### src/rtl/alu_pkg.sv
// alu_pkg: shared opcode/state enums and widths for the alu datapath and its sequencer
package alu_pkg;
  localparam int ALU_W = 16;
  localparam int REQ_W = 32;
  typedef enum logic [2:0] {ADD, SUB, AND, OR, NOT, XOR, ROL, ROR} op_e;
  typedef enum logic [2:0] {IDLE, LO, HI, FIX, RESP} state_e;
endpackage

### src/rtl/alu.sv
// alu: combinational 16-bit ALU; carry is carry-out, borrow, or rotated-out bit
module alu
  import alu_pkg::*;
(
  input  op_e              op,
  input  logic [ALU_W-1:0] a,
  input  logic [ALU_W-1:0] b,
  output logic [ALU_W-1:0] y,
  output logic             carry,
  output logic             zero
);
  // one pass of the selected operation
  always_comb begin
    {carry, y} = '0;
    case (op)
      ADD: {carry, y} = {1'b0, a} + {1'b0, b};
      SUB: {carry, y} = {1'b0, a} - {1'b0, b};
      AND: y = a & b;
      OR:  y = a | b;
      NOT: y = ~a;
      XOR: y = a ^ b;
      ROL: {carry, y} = {a[ALU_W-1], a[ALU_W-2:0], a[ALU_W-1]};
      ROR: {carry, y} = {a[0], a[0], a[ALU_W-1:1]};
      default: ;
    endcase
  end
  assign zero = y == '0;
endmodule

### src/rtl/alu_ctrl.sv
// alu_ctrl: valid/ready sequencer driving alu in low/high/fix-up passes; ALU_CTRL_WIDE_EN enables 32-bit ops
module alu_ctrl
  import alu_pkg::*;
(
  input  logic             clk,
  input  logic             rst,
  input  logic             req_valid,
  output logic             req_ready,
  input  logic [2:0]       req_op,
  input  logic             req_wide,
  input  logic [REQ_W-1:0] req_a,
  input  logic [REQ_W-1:0] req_b,
  output logic             resp_valid,
  input  logic             resp_ready,
  output logic [REQ_W-1:0] resp_out,
  output logic             resp_carry,
  output logic             resp_zero,
  output logic             flag_c,
  output logic             flag_z
);
  state_e state;
  op_e op;
  logic [REQ_W-1:0] a, b;
  logic [ALU_W-1:0] alu_a, alu_b, y;
  logic c, z;
`ifdef ALU_CTRL_WIDE_EN
  logic wide, lo_c, hi_c, arith, wide_c;
  logic [ALU_W-1:0] lo, hi, lo_w, hi_w;
  assign arith = op == ADD || op == SUB;
  // high pass on the upper halves, fix-up pass adds/subtracts 1 from the stored high half
  always_comb begin
    alu_a = state == HI ? a[31:16] : state == FIX ? hi : a[15:0];
    alu_b = state == HI ? b[31:16] : state == FIX ? 16'd1 : b[15:0];
  end
  // stitch the bit that crosses the half boundary into each rotated half
  always_comb begin
    lo_w = op == ROL ? {lo[15:1], a[31]} : op == ROR ? {a[16], lo[14:0]} : lo;
    hi_w = op == ROL ? {y[15:1], a[15]} : op == ROR ? {a[0], y[14:0]} : y;
    wide_c = arith ? c : op == ROL ? a[31] : op == ROR ? a[0] : 1'b0;
  end
`else
  logic unused_hi;
  assign unused_hi = ^{req_wide, a[31:16], b[31:16]};
  assign alu_a = a[15:0];
  assign alu_b = b[15:0];
`endif
  assign req_ready = state == IDLE && !rst;
  alu u_alu (.op(op), .a(alu_a), .b(alu_b), .y(y), .carry(c), .zero(z));
  // sequencing FSM with registered response and sticky flags
  always_ff @(posedge clk) begin
    if (rst) begin
      state <= IDLE;
      resp_valid <= 1'b0;
      resp_out <= '0;
      resp_carry <= 1'b0;
      resp_zero <= 1'b0;
      flag_c <= 1'b0;
      flag_z <= 1'b0;
    end else begin
      case (state)
        IDLE: if (req_valid) begin
          a <= req_a;
          b <= req_b;
          op <= op_e'(req_op);
`ifdef ALU_CTRL_WIDE_EN
          wide <= req_wide;
`endif
          state <= LO;
        end
        LO:
`ifdef ALU_CTRL_WIDE_EN
          if (wide) begin
            lo <= y;
            lo_c <= c;
            state <= HI;
          end else
`endif
          begin
            resp_out <= {16'h0, y};
            resp_carry <= c;
            resp_zero <= z;
            resp_valid <= 1'b1;
            state <= RESP;
          end
`ifdef ALU_CTRL_WIDE_EN
        HI: if (arith && lo_c) begin
          hi <= y;
          hi_c <= c;
          state <= FIX;
        end else begin
          resp_out <= {hi_w, lo_w};
          resp_carry <= wide_c;
          resp_zero <= {hi_w, lo_w} == '0;
          resp_valid <= 1'b1;
          state <= RESP;
        end
        FIX: begin
          resp_out <= {y, lo};
          resp_carry <= hi_c | c;
          resp_zero <= {y, lo} == '0;
          resp_valid <= 1'b1;
          state <= RESP;
        end
`endif
        RESP: if (resp_ready) begin
          flag_c <= resp_carry;
          flag_z <= resp_zero;
          resp_valid <= 1'b0;
          state <= IDLE;
        end
        default: state <= IDLE;
      endcase
    end
  end
endmodule

### config.mk
export PLATFORM = ihp-sg13g2
export DESIGN_NAME = alu_ctrl
export DESIGN_NICKNAME = d
export VERILOG_FILES = /design/src/rtl/alu_pkg.sv /design/src/rtl/alu.sv /design/src/rtl/alu_ctrl.sv
export SDC_FILE = /design/constraint.sdc
export NUM_CORES = 1
export LEC_CHECK = 0
export BUFFER_PORTS_ARGS = -buffer_cell sg13g2_buf_2
export CAP_MARGIN = 10
export CORE_UTILIZATION = 50
export CTS_CLUSTER_DIAMETER = 120
export DETAILED_ROUTE_END_ITERATION = 10
export HOLD_SLACK_MARGIN = 0.1
export PLACE_DENSITY = 0.69
export SLEW_MARGIN = 10
export SYNTH_ARGS = -nofsm -noshare
export SYNTH_HDL_FRONTEND = slang
export SYNTH_SLANG_ARGS = --single-unit
export TNS_END_PERCENT = 100
### constraint.sdc
create_clock -name clk -period 2.8 [get_ports clk]
set_input_delay 0.7 -clock clk [delete_from_list [all_inputs] [get_ports clk]]
set_output_delay 0.7 -clock clk [all_outputs]
set_load 0.02 [all_outputs]
==> summary.log, run 1 <==
[drt] routed wl Metal4 945 um
[sta] Worst-Margin Slew 0.4732 ns
[cts] hold bufs inserted after CTS 0
[sta] final critical delay including setup and external delays 2.529 ns
[grt] antenna violations before repair 0
[sta] fmax 395.4 MHz
[placed_design] post-place setup slack 0.2886 ns
[power_and_ir_drop] cell internal power dissipation 2330 uW
[final_layout] fill cell total of the finished layout 1058
[sta] aggregate negative setup slack 0 ns
[grt] GR Util All Layers 9.151%
[drt] total wirelength of the detailed-routed design 19.53 mm
[drt] number of antenna-violating nets in the routed design 0
[grt] global-route layer with the greatest usage Metal2
[grt] global route total overflow 0
[power_and_ir_drop] Clk network pwr share 19.6%
[worst_hold_path] class of the tightest hold or removal check register to register
[power_and_ir_drop] Power Total 3589 uW
[cts] post-cts gate resize count 0
[synthesis] most area-consuming cells after synthesis dfrbpq_1 (30%), mux2_1 (8.3%), o21ai_1 (7.8%)
[power_and_ir_drop] leakage power figure 0.5141 uW
[sta] unrepaired setup endpoints after global routing no
[job] Max-cap violations 0
[worst_setup_path] Critical Path Sink Type register
[cts] clock latency at the later pin of the worst-skew pair 0.34 ns
[sta] final critical-path share of the clock period 90.33%
[synthesis] number of register bits inferred by synthesis 58
[status] result of the run finished with violations
[power_and_ir_drop] share of total power in combinational logic 42.1%
[worst_setup_path] cell family with most CP delay compound AO/OA/AOI/OAI gates
[worst_setup_path] crit path launch type register
[synthesis] Avg Inst Size Synth 13.36 sq um
[grt] pin count of the biggest net entering global routing 17
[grt] vias in the first global route 5029
[worst_setup_path] critical path type register to register
[worst_setup_path] peak fanout along the critical path 8
[sta] number of max-fanout violations in the final report 1
[drt] DRC violation count after routing 0
[synthesis] Post-Syn Instances 700
[final_layout] commonest cells after routing, fill and taps aside o21ai_1 (80), nor2_1 (76), nand2_1 (63)
[sta] worst setup slack after layout 0.2708 ns
[die] tap cells 0
[sta] relative slew slack 81.13%
[final_layout] most common cell after layout, fill and taps aside o21ai_1
[power_and_ir_drop] power per unit of standard cell area 342.5 mW/mm^2
[sta] Clock Skews 0.008049 ns
[power_and_ir_drop] worst-case vdd ir drop 4.751 mV
[final_layout] total number of nets in the final design 904
[drt] Routed wire per std cell 23.36 um
[cts] CTS tree built
[die] Core Footprint 0.01804 sq mm
[worst_setup_path] crit path DAT 2.74 ns
[final_layout] Area growth syn-to-layout 12.01%
[placed_design] global placer's final weighted congestion 0.5406
[cts] number of buffers on the longest clock path 2
[synthesis] synthesized area 0.009355 sq mm
[die] FP Rows 35
[power_and_ir_drop] sw power 1258 uW
[synthesis] dominant register cell in the synthesized netlist dfrbpq_1
[power_and_ir_drop] sequential cell fraction of total power 38.3%
[cts] root cell of the clock tree buf_4
[cts] post-CTS setup buffer count 0
[sta] worst hold slack after final layout 0.2953 ns
[cts] clock buffer count from CTS 17
[die] initial core utilization 51.87%
[worst_setup_path] R2R cell count 12
[drt] First-pass DRT Iterations 5
[worst_hold_path] instance count along the most critical hold path 2
[drt] drt via density 6.118
[grt] GR Metal3 Demand/Resource 15.22%
[final_layout] fraction of layout cells with a size suffix above 1 11.36%
[sta] Setup violations, final 0
[worst_setup_path] highest cell delay on the worst timing path 0.41 ns
[die] area of the die 0.02951 sq mm
[placed_design] port bufs 60
[synthesis] fraction of the yosys area taken by sequential cells 30.38%
[worst_setup_path] stages on the worst setup path 12
[worst_setup_path] ordered cell list for the critical path a21o_1, a21oi_1, a221oi_1, nor3_1, or4_1, xor2_1, a221oi_1, inv_1, or4_1, nor4_1, nand3_1, o21ai_1
[cts] clock transition at the registers of the reported paths 0.03 ns
[power_and_ir_drop] switching share of total power 35.06%
[drt] DRT Metal2 WL 9.404 mm
[die] Top Ports 110
[grt] Metal2 layer usage reported by global route 21.87%
[sta] final number of max-transition violations 0
[cts] H-tree depth 4
[worst_setup_path] slowest stage cell on the critical path a221oi_1
[cts] sinks on the clock net 58
[synthesis] area share of the leading cell type in the synthesized netlist 30.38%
[die] die height 171.8 um
[grt] wire length of the first global-routing pass 31.46 mm
[synthesis] count of different cell masters after synthesis 42
[drt] Metal3 layer wire length in the routed design 9.128 mm
[synthesis] Synth Warn # 1
[synthesis] library cell occupying the most area in the post-synthesis netlist dfrbpq_1
[worst_setup_path] Buf/Inv on CP 1
[sta] final count of hold timing violations 0
[grt] GRT Metal4 Usage 0.1847%
[drt] routed via count 5115
[die] overall die width 171.8 um
[drt] iteration-0 DRC count of the detailed router 353
[placed_design] detailed placement HPWL 15.47 mm
[final_layout] Util after Layout 58.10%
[status] violated checks max-fanout violations
[worst_setup_path] data required time of the critical path 3.01 ns
[final_layout] number of antenna diodes 0
[through the flow]
| stage | cells | area [sq um] |
|---|---|---|
| 5_1_grt | 836 | 10480 |
| 6_report | 836 | 10480 |
| 3_3_place_gp | 813 | 10050 |
| 4_1_cts | 836 | 10480 |
| 3_5_place_dp | 813 | 10050 |
| 2_1_floorplan | 772 | 9878 |
[routing by layer]
layer / part of all wire (%) / vias up
Metal3: 47 / 196
Metal2: 48 / 2268
Metal4: 4.8 / 8
Metal5: 0.24 / -
Metal1: - / 2643
[registers in the layout, summed over array words and instances, names as in the netlist]
register / count
a: 16
b: 16
flag_c: 1
flag_z: 1
op: 3
resp_carry: 1
resp_out: 16
resp_valid: 1
resp_zero: 1
state: 2
[final cells by class]
class | count | area, sq um | area share (%)
clock buffers | 17 | 391.9 | 3.740
clock inverters | 6 | 32.66 | 0.3117
inverters | 32 | 186.9 | 1.784
multi-input cells | 525 | 5476 | 52.26
flip-flops and latches | 58 | 2841 | 27.12
tie cells | 74 | 537.1 | 5.126
repair buffers | 124 | 1012 | 9.662
[kinds of logic after synthesis]
| group | Yosys count | synth area share (%) |
|---|---|---|
| AND/OR/NAND/NOR | 248 | 22.66 |
| AO/OA/AOI/OAI | 198 | 21.89 |
| buffers and inverters | 115 | 10.94 |
| flip-flops | 58 | 30.38 |
| multiplexers | 44 | 8.554 |
| XOR/XNOR | 35 | 5.431 |
| other | 2 | 0.1552 |
[worst reg2reg max path: cells and delay by family (launching register included)]
kind,cells,stage delay (ns)
compound gates,5,1.00
xor+xnor,1,0.12
buf+inv,1,0.07
flops,1,0.27
simple gates,5,0.96
[synth_stat cells, types with 3 or more instances]
| cell | number |
|---|---|
| a21o_1 | 21 |
| a21oi_1 | 48 |
| a221oi_1 | 23 |
| a22oi_1 | 25 |
| and2_1 | 10 |
| and3_1 | 4 |
| buf_1 | 67 |
| buf_2 | 3 |
| buf_4 | 3 |
| buf_8 | 8 |
| dfrbpq_1 | 58 |
| inv_1 | 27 |
| inv_2 | 4 |
| mux2_1 | 43 |
| nand2_1 | 63 |
| nand2b_1 | 12 |
| nand3_1 | 18 |
| nand4_1 | 3 |
| nor2_1 | 76 |
| nor2b_1 | 16 |
| nor2b_2 | 3 |
| nor3_1 | 20 |
| nor4_1 | 5 |
| o21ai_1 | 80 |
| or2_1 | 4 |
| or4_1 | 4 |
| xnor2_1 | 20 |
| xor2_1 | 15 |
[final timing paths]
kind / from / end / slack [ns]
worst max-delay path: b[0]$_DFFE_PP_ / resp_zero$_SDFFE_PP0P_ / 0.27
worst min-delay path: resp_out[10]$_SDFFE_PP0P_ / resp_out[10]$_SDFFE_PP0P_ / 0.30
worst max register to register: b[0]$_DFFE_PP_ / resp_zero$_SDFFE_PP0P_ / 0.27
worst min register to register: resp_out[10]$_SDFFE_PP0P_ / resp_out[10]$_SDFFE_PP0P_ / 0.30
[power by group through the flow]
stage / Sequential (uW) / Clock (uW) / Combinational [uW]
floorplan: 1330 / 0 / 1260
global placement: 1380 / 0 / 1440
detailed placement: 1390 / 0 / 1480
CTS: 1380 / 722 / 1490
global route: 1390 / 761 / 1680
finish: 1380 / 702 / 1510
No activity file was read; power rests on OpenSTA's default activity.
==> inputs of run 2 (changes only) <==
--- a/config.mk
+++ b/config.mk
@@ -11,7 +11,7 @@
 export CTS_CLUSTER_DIAMETER = 120
 export DETAILED_ROUTE_END_ITERATION = 10
 export HOLD_SLACK_MARGIN = 0.1
-export PLACE_DENSITY = 0.69
+export PLACE_DENSITY = 0.74
 export SLEW_MARGIN = 10
 export SYNTH_ARGS = -nofsm -noshare
 export SYNTH_HDL_FRONTEND = slang
==> run 2 against run 1 <==
Worst setup slack got worse by 0.054 ns. Critical path depth rose by 1. Core utilization barely moved. Register-to-register slack got worse by 0.05 ns. Hold slack improved by 0.012 ns. Clock skew fell by 0.0018 ns. First-iteration DRC count rose by 30%. Via count rose by 0.45%. Total power barely moved. Non-clock buffer count fell by 1. The flow still finishes with violations (max-fanout violations). Clock-buffer cell count did not move.
==> summary.log, run 2 (synthesized netlist as in run 1, its figures left out) <==
[status] result of the run finished with violations
[status] violated checks max-fanout violations
[grt] pin count of the biggest net entering global routing 17 [unchanged]
[worst_setup_path] peak fanout along the critical path 8 [unchanged]
[placed_design] port bufs 60 [unchanged]
[die] tap cells 0 [unchanged]
[sta] Setup violations, final 0 [unchanged]
[final_layout] largest registers ranked by flip-flop count a x16, b x16, resp_out x16
[worst_setup_path] highest cell delay on the worst timing path 0.33 ns [-0.08 ns]
[final_layout] fraction of layout cells with a size suffix above 1 11.50% [+0.13 points]
[drt] iteration-0 DRC count of the detailed router 460 [+30%]
[sta] fmax 387.2 MHz [-2.1%]
[sta] Clock Skews 0.006241 ns [-0.001808 ns]
[sta] worst setup slack after layout 0.2172 ns [-0.05358 ns]
[sta] number of max-fanout violations in the final report 1 [unchanged]
[worst_hold_path] class of the tightest hold or removal check register to register
[cts] hold bufs inserted after CTS 0 [unchanged]
[placed_design] global placer's final weighted congestion 0.4928 [-8.8%]
[drt] total wirelength of the detailed-routed design 19.46 mm [-0.35%]
[cts] CTS tree built
[drt] DRC violation count after routing 0 [unchanged]
[cts] sinks on the clock net 58 [unchanged]
[power_and_ir_drop] leakage power figure 0.5236 uW [+1.8%]
[die] initial core utilization 51.87% [unchanged]
[worst_setup_path] cell family with most CP delay compound AO/OA/AOI/OAI gates
[final_layout] most common cell after layout, fill and taps aside o21ai_1
[worst_setup_path] crit path DAT 2.78 ns [+0.04 ns]
[placed_design] detailed placement HPWL 15.51 mm [+0.26%]
[die] Core Footprint 0.01804 sq mm [unchanged]
[cts] root cell of the clock tree buf_4
[drt] routed wl Metal4 1.004 mm [+6.2%]
[drt] routed via count 5138 [+0.45%]
[drt] Routed wire per std cell 23.30 um [-0.23%]
[worst_setup_path] data required time of the critical path 3.00 ns [about the same]
[final_layout] Area growth syn-to-layout 11.95% [about the same]
[drt] First-pass DRT Iterations 5 [unchanged]
[grt] antenna violations before repair 0 [unchanged]
[grt] wire length of the first global-routing pass 31.14 mm [-1.0%]
[die] die height 171.8 um [unchanged]
[drt] DRT Metal2 WL 9.493 mm [+0.95%]
[worst_setup_path] Critical Path Sink Type register
[power_and_ir_drop] worst-case vdd ir drop 5.144 mV [+8.3%]
[cts] clock buffer count from CTS 17 [unchanged]
[die] FP Rows 35 [unchanged]
[sta] final critical-path share of the clock period 92.24% [+1.9 points]
[worst_setup_path] ordered cell list for the critical path buf_1, nor2b_2, a221oi_1, and4_1, o21ai_1, a221oi_1, nor4_2, a21o_1, o21ai_1, xor2_1, a221oi_1, nand3_1, o21ai_1
[die] Top Ports 110 [unchanged]
[placed_design] post-place setup slack 0.2745 ns [-0.01411 ns]
[grt] global route total overflow 0 [unchanged]
[drt] drt via density 6.153 [+0.57%]
[cts] clock transition at the registers of the reported paths 0.03 ns [about the same]
[cts] post-CTS setup buffer count 0 [unchanged]
[sta] unrepaired setup endpoints after global routing no
[worst_setup_path] slowest stage cell on the critical path a221oi_1
[power_and_ir_drop] Power Total 3588 uW [about the same]
[die] overall die width 171.8 um [unchanged]
[worst_setup_path] critical path type register to register
[drt] Metal3 layer wire length in the routed design 8.943 mm [-2.0%]
[grt] vias in the first global route 5074 [+0.89%]
[cts] H-tree depth 4 [unchanged]
[worst_setup_path] Buf/Inv on CP 1 [unchanged]
[job] Max-cap violations 0 [unchanged]
[sta] final count of hold timing violations 0 [unchanged]
[cts] clock latency at the later pin of the worst-skew pair 0.33 ns [about the same]
[sta] aggregate negative setup slack 0 ns [unchanged]
[worst_setup_path] crit path launch type register
[final_layout] total number of nets in the final design 903 [-0.11%]
[power_and_ir_drop] power per unit of standard cell area 342.6 mW/mm^2 [about the same]
[cts] post-cts gate resize count 0 [unchanged]
[sta] relative slew slack 79.97% [-1.2 points]
[grt] GR Util All Layers 9.053% [-0.098 points]
[die] area of the die 0.02951 sq mm [unchanged]
[sta] Worst-Margin Slew 0.5023 ns [+0.02906 ns]
[sta] final critical delay including setup and external delays 2.583 ns [+0.05358 ns]
[drt] number of antenna-violating nets in the routed design 0 [unchanged]
[sta] final number of max-transition violations 0 [unchanged]
[final_layout] commonest cells after routing, fill and taps aside o21ai_1 (80), nor2_1 (76), nand2_1 (63), buf_2 (63), buf_1 (60)
[worst_setup_path] internal reg-to-reg setup slack 0.22 ns [-0.05 ns]
[final_layout] number of antenna diodes 0 [unchanged]
[cts] number of buffers on the longest clock path 2 [unchanged]
[run 2: changes by cell type in the layout (fill, tap and decap cells not counted), sizes merged]
cell,delta
buf,-1
[run 2: report_power, final]
part	internal [uW]	switching (uW)
Sequential	1280	93.3
Clock	436	265
Combinational	613	901
Total	2330	1260
[run 2: metal layers]
| metal | vias up | part of all wire, % | track usage (%) |
|---|---|---|---|
| Metal5 | - | 0.077 | 0 |
| Metal4 | 4 | 5.2 | 0.1693 |
| Metal3 | 211 | 46 | 14.72 |
| Metal2 | 2279 | 49 | 22.08 |
| Metal1 | 2644 | - | - |
[run 2: final cells by class]
type / instances / area (sq um)
fill: 1021 / 7562
clock buffer: 17 / 391.9
multi-input combinational: 525 / 5476
sequential: 58 / 2841
timing repair buffer: 123 / 1007
inverter: 32 / 186.9
clock inverter: 6 / 32.66
tie: 74 / 537.1
[run 2: worst reg2reg max path, stage by stage (launching register included)]
cell      delay [ns]
dfrbpq_1        0.21
buf_1           0.20
nor2b_2         0.07
a221oi_1        0.24
and4_1          0.23
o21ai_1         0.18
a221oi_1        0.33
nor4_2          0.14
a21o_1          0.14
o21ai_1         0.05
xor2_1          0.11
a221oi_1        0.29
nand3_1         0.14
o21ai_1         0.11
[run 2: path summary, 6_finish.rpt]
kind / startpoint / cells after the start / endpoint
worst max-delay path: a[1]$_DFFE_PP_ / 13 / resp_zero$_SDFFE_PP0P_
worst min-delay path: resp_out[0]$_SDFFE_PP0P_ / 2 / resp_out[0]$_SDFFE_PP0P_
worst max register to register: a[1]$_DFFE_PP_ / 13 / resp_zero$_SDFFE_PP0P_
worst min register to register: resp_out[0]$_SDFFE_PP0P_ / 2 / resp_out[0]$_SDFFE_PP0P_
[run 2: through the flow]
stage / cells / cell area, sq um / hold WS (ns) / util (%)
5_1_grt: 835 / 10470 / 0.3213 / 58.07
3_3_place_gp: 812 / 10050 / 0.2855 / 55.71
6_report: 835 / 10470 / 0.3074 / 58.07
4_1_cts: 835 / 10470 / 0.3074 / 58.07
2_1_floorplan: 772 / 9878 / 0.3355 / -
3_5_place_dp: 812 / 10050 / 0.2986 / 55.71
